### src/rtl/saturn_bus_program_reader_pkg.sv
// rtl/saturn_bus_program_reader_pkg.sv - bus command codes and reader state encodings
package saturn_bus_program_reader_pkg;

  // Saturn bus command nibbles carried by {is_cmd=1, nibble} program entries
  localparam logic [3:0] BUSCMD_NOP     = 4'h0;
  localparam logic [3:0] BUSCMD_PC_READ = 4'h2;
  localparam logic [3:0] BUSCMD_DP_READ = 4'h3;
  localparam logic [3:0] BUSCMD_LOAD_PC = 4'h6;
  localparam logic [3:0] BUSCMD_LOAD_DP = 4'h7;

  // ERROR_IDLE is a reserved encoding; the reader treats it exactly like IDLE
  typedef enum logic [1:0] {
    READER_ST_IDLE        = 2'd0,
    READER_ST_SEND_ADDR   = 2'd1,
    READER_ST_READ_STREAM = 2'd2,
    READER_ST_ERROR_IDLE  = 2'd3
  } reader_state_e;

endpackage

### src/rtl/saturn_bus_program_reader.sv
// rtl/saturn_bus_program_reader.sv - replays bus program entries onto the Saturn nibble bus
// Optional feature macro: SATURN_BUS_AUTO_PC_READ_EN (emit PC_READ after the last LOAD_PC address nibble)
module saturn_bus_program_reader
  import saturn_bus_program_reader_pkg::*;
#(
  parameter int PROG_AW      = 5,
  parameter int ADDR_NIBBLES = 5
) (
  input  logic               i_clk,
  input  logic               i_reset,
  input  logic               i_clk_en,
  input  logic [3:0]         i_phases,
  input  logic [1:0]         i_phase,
  input  logic [31:0]        i_cycle_ctr,
  input  logic [4:0]         i_program_data,
  input  logic [PROG_AW-1:0] i_program_address,
  output logic [PROG_AW-1:0] o_program_address,
  input  logic               i_no_read,
  output logic               o_bus_busy,
  output logic               o_bus_strobe,
  output logic               o_bus_cmd_data,
  output logic [3:0]         o_bus_nibble,
  input  logic [3:0]         i_bus_nibble,
  output logic [3:0]         o_nibble,
  output logic               o_nibble_valid,
  output logic               o_error
);

  localparam int            CW       = (ADDR_NIBBLES > 1) ? $clog2(ADDR_NIBBLES) : 1;
  localparam logic [CW-1:0] CNT_LAST = CW'(ADDR_NIBBLES - 1);

  reader_state_e      state_q, state_d;
  logic [CW-1:0]      cnt_q, cnt_d;
  logic [PROG_AW-1:0] rd_ptr_q, rd_ptr_d;
  logic               strobe_q, strobe_d;
  logic               cmd_data_q, cmd_data_d;
  logic [3:0]         bus_nibble_q, bus_nibble_d;
  logic               read_wait_q, read_wait_d;
  logic [3:0]         nibble_q, nibble_d;
  logic               valid_q, valid_d;
  logic               error_q, error_d;
  logic               busy_q, busy_d;
`ifdef SATURN_BUS_AUTO_PC_READ_EN
  logic               is_pc_q, is_pc_d;
  logic               auto_pend_q, auto_pend_d;
`endif

  logic       entry_cmd;
  logic [3:0] entry_nib;
  logic       empty;
  logic       slot;
  logic       unused_trace;

  assign entry_cmd    = i_program_data[4];
  assign entry_nib    = i_program_data[3:0];
  assign empty        = (rd_ptr_q == i_program_address);
  assign slot         = i_clk_en & i_phases[0];
  assign unused_trace = ^{i_phase, i_cycle_ctr, i_phases[3], i_phases[1]};

  // Next-state: at most one entry per bus slot, read strobes fill empty read-stream slots
  always_comb begin
    state_d      = state_q;
    cnt_d        = cnt_q;
    rd_ptr_d     = rd_ptr_q;
    strobe_d     = strobe_q;
    cmd_data_d   = cmd_data_q;
    bus_nibble_d = bus_nibble_q;
    read_wait_d  = read_wait_q;
    nibble_d     = nibble_q;
    valid_d      = valid_q;
    error_d      = error_q;
    busy_d       = busy_q;
`ifdef SATURN_BUS_AUTO_PC_READ_EN
    is_pc_d      = is_pc_q;
    auto_pend_d  = auto_pend_q;
`endif
    if (i_clk_en) begin
      strobe_d = 1'b0;
      valid_d  = 1'b0;
      // the bus answers a read strobe two phases later
      if (i_phases[2] && read_wait_q) begin
        nibble_d    = i_bus_nibble;
        valid_d     = 1'b1;
        read_wait_d = 1'b0;
      end
      if (slot) begin
        case (state_q)
          READER_ST_SEND_ADDR: begin
`ifdef SATURN_BUS_AUTO_PC_READ_EN
            if (auto_pend_q) begin
              strobe_d     = 1'b1;
              cmd_data_d   = 1'b1;
              bus_nibble_d = BUSCMD_PC_READ;
              state_d      = READER_ST_READ_STREAM;
              auto_pend_d  = 1'b0;
            end else
`endif
            if (!empty) begin
              if (entry_cmd) begin
                // command arriving mid-address is left in the buffer
                error_d = 1'b1;
                state_d = READER_ST_IDLE;
              end else begin
                rd_ptr_d     = rd_ptr_q + PROG_AW'(1);
                strobe_d     = 1'b1;
                cmd_data_d   = 1'b0;
                bus_nibble_d = entry_nib;
                cnt_d        = cnt_q + CW'(1);
                if (cnt_q == CNT_LAST) begin
`ifdef SATURN_BUS_AUTO_PC_READ_EN
                  if (is_pc_q) auto_pend_d = 1'b1;
                  else         state_d     = READER_ST_IDLE;
`else
                  state_d = READER_ST_IDLE;
`endif
                end
              end
            end
          end
          default: begin
            if (!empty) begin
              rd_ptr_d = rd_ptr_q + PROG_AW'(1);
              if (entry_cmd) begin
                case (entry_nib)
                  BUSCMD_LOAD_PC, BUSCMD_LOAD_DP: begin
                    strobe_d     = 1'b1;
                    cmd_data_d   = 1'b1;
                    bus_nibble_d = entry_nib;
                    state_d      = READER_ST_SEND_ADDR;
                    cnt_d        = '0;
`ifdef SATURN_BUS_AUTO_PC_READ_EN
                    is_pc_d      = (entry_nib == BUSCMD_LOAD_PC);
`endif
                  end
                  BUSCMD_PC_READ, BUSCMD_DP_READ: begin
                    strobe_d     = 1'b1;
                    cmd_data_d   = 1'b1;
                    bus_nibble_d = entry_nib;
                    state_d      = READER_ST_READ_STREAM;
                  end
                  BUSCMD_NOP: begin
                    strobe_d     = 1'b1;
                    cmd_data_d   = 1'b1;
                    bus_nibble_d = entry_nib;
                  end
                  default: begin
                    // unknown command is dropped rather than put on the bus
                    error_d = 1'b1;
                    state_d = READER_ST_IDLE;
                  end
                endcase
              end else begin
                // stray data entry outside an address phase
                error_d = 1'b1;
              end
            end else if (state_q == READER_ST_READ_STREAM && !i_no_read) begin
              strobe_d     = 1'b1;
              cmd_data_d   = 1'b0;
              bus_nibble_d = 4'h0;
              read_wait_d  = 1'b1;
            end
          end
        endcase
      end
      busy_d = (rd_ptr_d != i_program_address) || (state_d == READER_ST_SEND_ADDR) || strobe_d;
    end
  end

  // State and registered outputs; reset overrides clock enable
  always_ff @(posedge i_clk) begin
    if (i_reset) begin
      state_q      <= READER_ST_IDLE;
      cnt_q        <= '0;
      rd_ptr_q     <= '0;
      strobe_q     <= 1'b0;
      cmd_data_q   <= 1'b0;
      bus_nibble_q <= 4'h0;
      read_wait_q  <= 1'b0;
      nibble_q     <= 4'h0;
      valid_q      <= 1'b0;
      error_q      <= 1'b0;
      busy_q       <= 1'b0;
`ifdef SATURN_BUS_AUTO_PC_READ_EN
      is_pc_q      <= 1'b0;
      auto_pend_q  <= 1'b0;
`endif
    end else begin
      state_q      <= state_d;
      cnt_q        <= cnt_d;
      rd_ptr_q     <= rd_ptr_d;
      strobe_q     <= strobe_d;
      cmd_data_q   <= cmd_data_d;
      bus_nibble_q <= bus_nibble_d;
      read_wait_q  <= read_wait_d;
      nibble_q     <= nibble_d;
      valid_q      <= valid_d;
      error_q      <= error_d;
      busy_q       <= busy_d;
`ifdef SATURN_BUS_AUTO_PC_READ_EN
      is_pc_q      <= is_pc_d;
      auto_pend_q  <= auto_pend_d;
`endif
    end
  end

  assign o_program_address = rd_ptr_q;
  assign o_bus_busy        = busy_q;
  assign o_bus_strobe      = strobe_q;
  assign o_bus_cmd_data    = cmd_data_q;
  assign o_bus_nibble      = bus_nibble_q;
  assign o_nibble          = nibble_q;
  assign o_nibble_valid    = valid_q;
  assign o_error           = error_q;

endmodule

### config.mk
export PLATFORM = ihp-sg13g2
export DESIGN_NAME = saturn_bus_program_reader
export DESIGN_NICKNAME = d
export VERILOG_FILES = /design/src/rtl/saturn_bus_program_reader_pkg.sv /design/src/rtl/saturn_bus_program_reader.sv
export SDC_FILE = /design/constraint.sdc
export NUM_CORES = 1
export LEC_CHECK = 0
export BUFFER_PORTS_ARGS = -buffer_cell sg13g2_buf_4
export CORE_MARGIN = 35
export CORE_UTILIZATION = 48
export DETAILED_ROUTE_END_ITERATION = 7
export GPL_TIMING_DRIVEN = 0
export PLACE_DENSITY = 0.81
export SLEW_MARGIN = 10
export SYNTH_ARGS = -nofsm -noshare
export SYNTH_HDL_FRONTEND = slang
export SYNTH_SLANG_ARGS = --single-unit
### constraint.sdc
create_clock -name i_clk -period 1.5 [get_ports i_clk]
set_clock_uncertainty 0.2 [all_clocks]
set_input_delay 0.075 -clock i_clk [delete_from_list [all_inputs] [get_ports i_clk]]
set_output_delay 0.075 -clock i_clk [all_outputs]
set_load 0.01 [all_outputs]
==> results of run 1 <==
per-layer routing:
metal	vias to the layer above	wire length [um]	GRT usage
Metal2	667	3230	0.106
Metal1	784	-	-
Metal3	65	3050	0.0700
Metal4	3	317	0
Metal5	-	12	0
worst max-delay path: cells and delay by family:
kind                   cells  cell delay [ps]
buffers and inverters      4              620
AOI/OAI and AO/OA          3              320
muxes                      1              150
and+or+nand+nor            2              170
per-stage QoR:
step,setup TNS (ps),setup slack [ps],instance area (um2)
3_5_place_dp,-1820,-274,3320
4_1_cts,0,14.0,3820
5_1_grt,-51.3,-27.6,3880
6_report,0,14.8,3880
2_1_floorplan,0,51.1,2740
3_3_place_gp,-208,-55.9,3280
state kept, by name, indices dropped and copies added (netlist names), 2 cells and up:
name               flops
o_program_address      5
o_bus_nibble           4
o_nibble               4
cnt_q                  3
state_q                2
power breakdown:
group          internal, mW  switching (mW)
clock network         0.123           0.133
registers             0.878         0.00505
logic                0.0913          0.0733
cell type report:
cell class | count | area [um2] | share of cell area
inverters | 6 | 32.7 | 0.00841
multi-input cells | 131 | 1290 | 0.333
plain buffers | 5 | 61.7 | 0.0159
repair buffers | 77 | 1070 | 0.275
tie cells | 24 | 174 | 0.0448
clock buffers | 5 | 72.6 | 0.0187
flip-flops and latches | 24 | 1180 | 0.305
path summary, 6_finish.rpt:
path / from / to / slack (ps) / cells after the start
setup / recovery: i_program_data[0] / o_bus_nibble[1] / 10 / 10
hold / removal: i_clk_en / o_bus_busy / 20 / 5
setup reg to reg: state_q[1] / o_bus_nibble[1] / 50 / 9
hold reg to reg: o_bus_nibble[3] / o_bus_nibble[3] / 100 / 2
kinds of logic (layout without fill, tap and decap cells):
logic type                Yosys count  in the layout  synth area share
buffers and inverters              12             93            0.0394
other                               1             24           0.00282
DFF                                24             24             0.456
xor gates and xnor gates           10             10            0.0563
AOI/OAI and AO/OA                  37             37             0.136
muxes                               2              2            0.0148
and+or+nand+nor                    82             82             0.294
cells in the mapped netlist (all sizes together):
cell     n  area [um2]
nand2   25         185
dfrbpq  24        1180
a22oi    1        10.8
and4     2        29.0
or4      1        14.5
and3     3        38.1
nand4    4        43.5
o21ai   10        90.7
nor2    13        94.3
nor2b    2        21.8
nand3b   7        88.9
buf      6        68.9
xor2     5        72.6
tiehi    1        7.26
inv      6        32.7
a21oi   24         223
a21o     2        25.4
xnor2    5        72.6
and2     5        45.4
mux2     2        38.1
nand3    8        72.6
nand2b   9        81.6
nor4     3        43.5
repair_timing:
item                                   CTS  global route
setup endpoints to repair               16            10
resized for setup                       13             4
setup buffers                            8             6
hold buffers                            20             0
pin swaps                                5             8
endpoints found under the hold margin   19             0
==> reports/results.ini, run 1 <==
[run_status]
status = completed

[sta]
hold_viol = 0
finalSetupViolCount = 0
min_period_ps = 1490
relSlewSlack = 0.927
drv_fanout = 0
tightest_slew_ps = 182
drv_slew = 0
holdWs_ps = 23.4
fin_crit_sh = 0.990
fmax_ghz = 0.673

[global_routing]
antenna_found_initial = 0
grt_pass1_wl_mm = 9.80
grt_max_degree = 9
gr-usage-all-layers = 0.0430
gr-total-overflow = 0
grt_pass1_vias = 1490

[routing]
drtAntennaViolNets = 0
viasPerCell = 5.58
totalWireLength_mm = 6.61
detail_route.first_pass.iterations = 4
vias = 1519
wl_per_cell_um = 24.3
first_iter_violations = 77
drc_errors = 0

[layout]
nets = 330
mostFrequentLayoutCells = buf_4 (44), nand2_1 (24), tiehi (24), a21oi_1 (23), dlygate4sd3_1 (20)
nFillCells = 197
post-route-util = 0.783
final-instance-count-excl-fill = 272
area_delta_synth_final_pct = 50.8
num_antenna_cells = 0
drive_gt1_frac = 0.224
layout_commonest_cell = buf_4

[cts]
cts_buffers = 5
clock_sinks = 24
htreeDepth = 2
cts_tree = built
clock_latency_ps = 190
clk_path_buf_depth = 2
cts_root_buf = buf_4
clk_pin_slew_worst_paths_ps = 40

[die]
io_pins = 74
num_rows = 18
die_w_um = 143
tap_cells = 0
die-height_um = 143
dieArea_um2 = 20500
core-area_um2 = 4960
initial_utilization = 0.519

[worst_setup_path]
required_ps = 1360
worstPathMaxFanout = 8
slowest_delay_ps = 370
critPathCaptureType = flop
worst_setup_path_start_kind = primary input
path_cells = dlygate4sd3_1, buf_4, nor2_1, o21ai_1, a21o_1, mux2_2, buf_8, buf_8, nand3b_1, a21oi_1
slowest_stage = dlygate4sd3_1
crit_top_cell = buf_8
crit_arrival_ps = 1340
critPathKind = in2reg

[logic_synthesis]
ys_types = 32
avgSynthCellArea_um2 = 15.3
ys_ff_latch = 24
synthCells = 168
yosys_warnings = 1
synth_area_um2 = 2580
ys_seq_area_frac = 0.456

[pwr]
finalPower_mw = 1.30
vdd_drop_max_mv = 6.46
p_per_area_nw_per_um2 = 336
p_leak_nw = 100

[placed_design]
port_buffers = 37
gp_congestion = 0.536
dpl.hpwl_mm = 4.91
dp_cells = 234

[min_path]
hold_path.class = in2reg

[run]
drv_cap = 0

(Power assumes the default switching activity.)
==> run 2, diff against run 1 <==
ABC_AREA = 1   (was default)
TNS_END_PERCENT = 5   (was default)
==> reports/results.ini, run 2 <==
[logic_synthesis]
synthTopCellsByArea = dfrbpq_1 (46%), nand2_1 (8.7%), a21oi_1 (7.4%)  ; was dfrbpq_1 (46%), a21oi_1 (8.1%), nand2_1 (6.8%)
avgSynthCellArea_um2 = 13.6  ; was 15.3 um2
synth_top_cell_by_area = dfrbpq_1  ; unchanged
yosys_warnings = 1  ; unchanged
ys_types = 26  ; was 32
synth_area_um2 = 2580  ; unchanged
synth_ff_type = dfrbpq_1  ; unchanged
netlist.area_leader.share = 0.456  ; unchanged
synth_most_common_cell = nand2_1
ys_seq_area_frac = 0.456  ; unchanged
ys_ff_latch = 24  ; unchanged
synth_common_cells = nand2_1 (31), inv_1 (25), dfrbpq_1 (24)  ; was dfrbpq_1 (24), nand2_1 (24), a21oi_1 (23)
synthCells = 190  ; was 168

[layout]
drive_gt1_frac = 0.280  ; was 0.224
nFillCells = 194  ; was 197
post-route-util = 0.785  ; was 0.783
layout_commonest_cell = buf_4  ; unchanged
num_antenna_cells = 0  ; unchanged
area_delta_synth_final_pct = 51.3  ; was 50.8%
largest_register_ffs = 5  ; unchanged
fin_area_um2 = 3900  ; was 3880 um2
nets = 354  ; was 330
mostFrequentLayoutCells = buf_4 (41), buf_1 (25), nand2_1 (24), tiehi (24), inv_1 (23)  ; was buf_4 (44), nand2_1 (24), tiehi (24), a21oi_1 (23), dlygate4sd3_1 (20)

[die]
initial_utilization = 0.519  ; unchanged
core-area_um2 = 4960  ; unchanged
tap_cells = 0  ; unchanged
die-height_um = 143  ; unchanged
die_w_um = 143  ; unchanged
num_rows = 18  ; unchanged
io_pins = 74  ; unchanged
dieArea_um2 = 20500  ; unchanged

[routing]
viasPerCell = 5.37  ; was 5.58
drtAntennaViolNets = 0  ; unchanged
totalWireLength_mm = 6.76  ; was 6.61 mm
detail_route.first_pass.iterations = 4  ; unchanged
drc_errors = 0  ; unchanged
vias = 1589  ; was 1519
first_iter_violations = 85  ; was 77
wl_per_cell_um = 22.8  ; was 24.3 um

[sta]
min_period_ps = 1490  ; about the same
rsz0062_at_grt = yes
tightest_slew_ps = 209  ; was 182 ps
fmax_ghz = 0.671  ; was 0.673 GHz
holdWs_ps = 14.8  ; was 23.4 ps
relSlewSlack = 0.917  ; was 0.927
fin_crit_sh = 0.993  ; was 0.990
hold_viol = 0  ; unchanged
finalSetupViolCount = 0  ; unchanged
drv_slew = 0  ; unchanged
drv_fanout = 0  ; unchanged

[worst_setup_path]
crit_family = simple AND/OR/NAND/NOR gates  ; was buffers and inverters
worst_setup_path_start_kind = primary input  ; unchanged
critPathCaptureType = flop  ; unchanged
required_ps = 1380  ; was 1360 ps
worstPathMaxFanout = 4  ; was 8
slowest_stage = dlygate4sd3_1  ; unchanged
crit_arrival_ps = 1370  ; was 1340 ps
slowest_delay_ps = 360  ; was 370 ps
cp_num_buf_inv = 2  ; was 4
critPathKind = in2reg  ; unchanged
crit_cells = 11  ; was 10
r2r_cells = 12  ; was 9
crit_top_cell = nor2_2  ; was buf_8
path_cells = dlygate4sd3_1, buf_4, nand2_1, nor2_2, nand3_1, nand2b_1, nand2_2, nor2_2, nand2_2, nor2_2, nor2b_1  ; was dlygate4sd3_1, buf_4, nor2_1, o21ai_1, a21o_1, mux2_2, buf_8, buf_8, nand3b_1, a21oi_1

[global_routing]
gr-usage-all-layers = 0.0418  ; was 0.0430
grtUsagemetal2 = 0.113  ; was 0.106
antenna_found_initial = 0  ; unchanged
grtUsagemetal3 = 0.0600  ; was 0.0700
grtUsagemetal4 = 0  ; unchanged
grt.busiest_layer = Metal2  ; unchanged
grt_pass1_vias = 1473  ; was 1490
grt_pass1_wl_mm = 9.31  ; was 9.80 mm
grt_max_degree = 9  ; unchanged
gr-total-overflow = 0  ; unchanged

[run]
drv_cap = 0  ; unchanged

[placed_design]
gp_congestion = 0.491  ; was 0.536
port_buffers = 36  ; was 37
dpl_cell_area_um2 = 3290  ; was 3320 um2
dpl.hpwl_mm = 4.78  ; was 4.91 mm

[pwr]
p_per_area_nw_per_um2 = 337  ; was 336 nW/um2
finalPower_mw = 1.32  ; was 1.30 mW
vdd_drop_max_mv = 6.54  ; was 6.46 mV
p_leak_nw = 102  ; was 100 nW

[cts]
cts_root_buf = buf_4  ; unchanged
clock_sinks = 24  ; unchanged
clock_latency_ps = 190  ; about the same
htreeDepth = 2  ; unchanged
clk_path_buf_depth = 2  ; unchanged
cts_buffers = 5  ; unchanged
clk_pin_slew_worst_paths_ps = 40  ; about the same
cts_tree = built  ; unchanged

[min_path]
hold_depth = 5  ; unchanged
hold_path.class = in2reg  ; unchanged

[run_status]
status = completed  ; unchanged

[run 2: changes by cell type after synthesis, moves of 4 or more]
| cell | previous run | this run |
|---|---|---|
| nand3b_1 | 7 | 1 |
| nand2_2 | 1 | 6 |
| and2_1 | 5 | 1 |
| inv_1 | 6 | 25 |
| nor3_1 | 0 | 8 |
| nor2b_1 | 1 | 5 |
| nor2_1 | 13 | 21 |
| nand2_1 | 24 | 31 |
| nand3_1 | 8 | 12 |
| nand2b_1 | 9 | 3 |
[run 2: through the flow]
stage / setup WS, ps / TNS (ps) / std cells
2_1_floorplan: 139 / 0 / 213
3_3_place_gp: -14.0 / -14.0 / 249
3_5_place_dp: -198 / -342 / 253
4_1_cts: 1.96 / 0 / 278
5_1_grt: -59.9 / -160 / 296
6_report: 9.91 / 0 / 296
[run 2: cell type report]
cell class / count / area, um2 / area share
Multi-Input combinational cell: 134 / 1250 / 0.320
Sequential cell: 24 / 1180 / 0.304
Timing Repair Buffer: 78 / 1010 / 0.260
Tie cell: 24 / 174 / 0.0447
Inverter: 27 / 158 / 0.0405
Clock buffer: 5 / 72.6 / 0.0186
Buffer: 4 / 47.2 / 0.0121
[run 2: final timing paths]
kind                        start     endpoint  slack [ps]
max                      i_clk_en   o_bus_busy          10
min                     i_no_read  read_wait_q          10
max reg2reg  o_program_address[2]   o_bus_busy          40
min reg2reg           o_nibble[2]  o_nibble[2]         100
[run 2: per-layer routing]
metal	wire length [um]	vias to the layer above
Metal1	-	819
Metal2	3940	696
Metal3	2520	74
Metal4	298	0
Metal5	0	-
[run 2: logic make-up (layout without fill, tap and decap cells)]
kind of cell,after synthesis,in the layout,synth area share
simple gates,96,96,0.315
buf+inv,31,114,0.0782
flops,24,24,0.456
other cells,1,24,0.00282
xor+xnor,6,6,0.0338
compound gates,32,32,0.113
[run 2: report_power, final]
group	switching (mW)	internal, mW
registers	0.00538	0.880
logic	0.0824	0.0908
clock network	0.134	0.123
total	0.222	1.09
[run 2: timing repair]
item,4_1_cts,5_1_grt
setup buffers,8,18
gates resized for setup,5,25
pin swaps,6,12
hold buffers,12,0
hold endpoints to repair,17,0
setup endpoints to repair,5,12
[run 2: worst min-delay path: cells and delay by family]
kind | cells | cell delay (ps)
AND/OR/NAND/NOR | 3 | 170
buffers and inverters | 1 | 60
AO/OA/AOI/OAI | 1 | 50
==> run 3, diff against run 2 <==
ABC_AREA = default   (was 1)
==> reports/results.ini, run 3 (synthesis gave the netlist of run 1 again) <==
[run_status]
status = finished, violations left  ; was completed
violations = setup timing

[cts]
clock_sinks = 24  ; unchanged
cts_root_buf = buf_4  ; unchanged
cts_buffers = 5  ; unchanged
cts_tree = built  ; unchanged
clk_pin_slew_worst_paths_ps = 40  ; about the same
htreeDepth = 2  ; unchanged
clock_latency_ps = 190  ; about the same
clk_path_buf_depth = 2  ; unchanged

[placed_design]
gp_congestion = 0.536  ; was 0.491
port_buffers = 37  ; was 36
dpl_cell_area_um2 = 3320  ; was 3290 um2
dpl.hpwl_mm = 4.91  ; was 4.78 mm
pre_cts_slack_ps = -274  ; was -198 ps

[layout]
num_antenna_cells = 0  ; unchanged
layout_commonest_cell = buf_4  ; unchanged
area_delta_synth_final_pct = 52.3  ; was 51.3%
mostFrequentLayoutCells = buf_4 (44), tiehi (24), nand2_1 (23), a21oi_1 (23), buf_1 (22)  ; was buf_4 (41), buf_1 (25), nand2_1 (24), tiehi (24), inv_1 (23)
nets = 335  ; was 354
nFillCells = 190  ; was 194
fin_area_um2 = 3920  ; was 3900 um2
largest_register_ffs = 5  ; unchanged
drive_gt1_frac = 0.224  ; was 0.280

[routing]
drt-metal2-wl_mm = 3.29  ; was 3.94 mm
vias = 1570  ; was 1589
first_iter_violations = 85  ; unchanged
dr_wl_metal4_um = 416  ; was 298 um
wl_per_cell_um = 24.4  ; was 22.8 um
wl_metal3_mm = 3.06  ; was 2.52 mm
viasPerCell = 5.67  ; was 5.37
drtAntennaViolNets = 0  ; unchanged
totalWireLength_mm = 6.77  ; was 6.76 mm
drc_errors = 0  ; unchanged
detail_route.first_pass.iterations = 4  ; unchanged

[run]
drv_cap = 0  ; unchanged

[pwr]
p_leak_nw = 99.8  ; was 102 nW
vdd_drop_max_mv = 3.46  ; was 6.54 mV
p_per_area_nw_per_um2 = 334  ; was 337 nW/um2
finalPower_mw = 1.31  ; was 1.32 mW

[global_routing]
grtUsagemetal4 = 0  ; unchanged
grt_pass1_wl_mm = 9.73  ; was 9.31 mm
gr-usage-all-layers = 0.0428  ; was 0.0418
grtUsagemetal3 = 0.0691  ; was 0.0600
grt_pass1_vias = 1481  ; was 1473
grt_max_degree = 9  ; unchanged
grt.busiest_layer = Metal2  ; unchanged
gr-total-overflow = 0  ; unchanged
grtUsagemetal2 = 0.106  ; was 0.113
antenna_found_initial = 0  ; unchanged

[sta]
fin_ws_ps = -3.27  ; was 9.91 ps
relSlewSlack = 0.927  ; was 0.917
tightest_slew_ps = 182  ; was 209 ps
min_period_ps = 1500  ; was 1490 ps
drv_slew = 0  ; unchanged
hold_viol = 0  ; unchanged
holdWs_ps = 24.1  ; was 14.8 ps
fmax_ghz = 0.665  ; was 0.671 GHz
fin_crit_sh = 1.00  ; was 0.993
drv_fanout = 0  ; unchanged
finalSetupViolCount = 1  ; was 0
rsz0062_at_grt = yes  ; unchanged

[die]
initial_utilization = 0.519  ; unchanged
io_pins = 74  ; unchanged
die_w_um = 143  ; unchanged
tap_cells = 0  ; unchanged
num_rows = 18  ; unchanged
die-height_um = 143  ; unchanged
core-area_um2 = 4960  ; unchanged
dieArea_um2 = 20500  ; unchanged

[worst_setup_path]
critPathKind = in2reg  ; unchanged
crit_arrival_ps = 1360  ; was 1370 ps
critPathCaptureType = flop  ; unchanged
worstPathMaxFanout = 8  ; was 4
required_ps = 1360  ; was 1380 ps
worst_setup_path_start_kind = primary input  ; unchanged

[min_path]
hold_path.class = in2reg  ; unchanged

[run 3: cell types whose count changed in the layout (fill, tap and decap cells not counted), sizes merged, moves of 4 or more]
cell         before  now
nand3            12    8
nand2            37   25
dlygate4sd3      12   20
nor2             23   13
nand3b            1    7
nor3              9    0
inv              27    6
nor2b             6    2
and2              1    5
nand2b            3    9
[run 3: critical path, cell delays in order]
cell	delay (ps)
dlygate4sd3_1	370
buf_4	80
nor2_1	60
o21ai_1	110
a21o_1	150
mux2_2	150
buf_8	90
buf_8	80
nand3b_1	110
a21oi_1	90
[run 3: per-stage QoR]
step / cells / util / setup TNS [ps]
floorplan: 191 / - / 0
global placement: 228 / 0.661 / -208
detailed placement: 234 / 0.670 / -1820
CTS: 263 / 0.765 / 0
global route: 277 / 0.791 / -52.8
finish: 277 / 0.791 / -3.27
[run 3: final cells by class]
type | count | area, um2 | area share
multi-input combinational | 131 | 1300 | 0.330
sequential | 24 | 1180 | 0.302
timing repair buffer | 82 | 1100 | 0.281
tie | 24 | 174 | 0.0444
clock buffer | 5 | 72.6 | 0.0185
buffer | 5 | 61.7 | 0.0157
inverter | 6 | 32.7 | 0.00832
[run 3: final timing paths]
kind | from | to | slack, ps | cells past startpoint
worst min register to register | o_bus_nibble[3] | o_bus_nibble[3] | 100 | 2
worst max register to register | state_q[1] | o_bus_nibble[1] | 40 | 9
worst min-delay path | i_clk_en | o_bus_busy | 20 | 5
worst max-delay path | i_program_data[0] | o_bus_nibble[1] | -3 | 10
[run 3: routing by layer]
layer	part of all wire	vias to the layer above
Metal4	0.061	0
Metal2	0.49	710
Metal1	-	791
Metal3	0.45	69
Metal5	0	-
[run 3: where the power goes]
group / internal (mW) / total, mW / switching [mW]
registers: 0.878 / 0.884 / 0.00660
clock network: 0.123 / 0.257 / 0.134
logic: 0.0936 / 0.168 / 0.0747
[run 3: repair_timing]
action / CTS / global route
pin swaps: 6 / 9
endpoints found under the hold margin: 19 / 0
resized for setup: 12 / 6
hold buffers: 20 / 0
setup endpoints to repair: 16 / 13
gates cloned: 0 / 0
setup buffers: 5 / 14
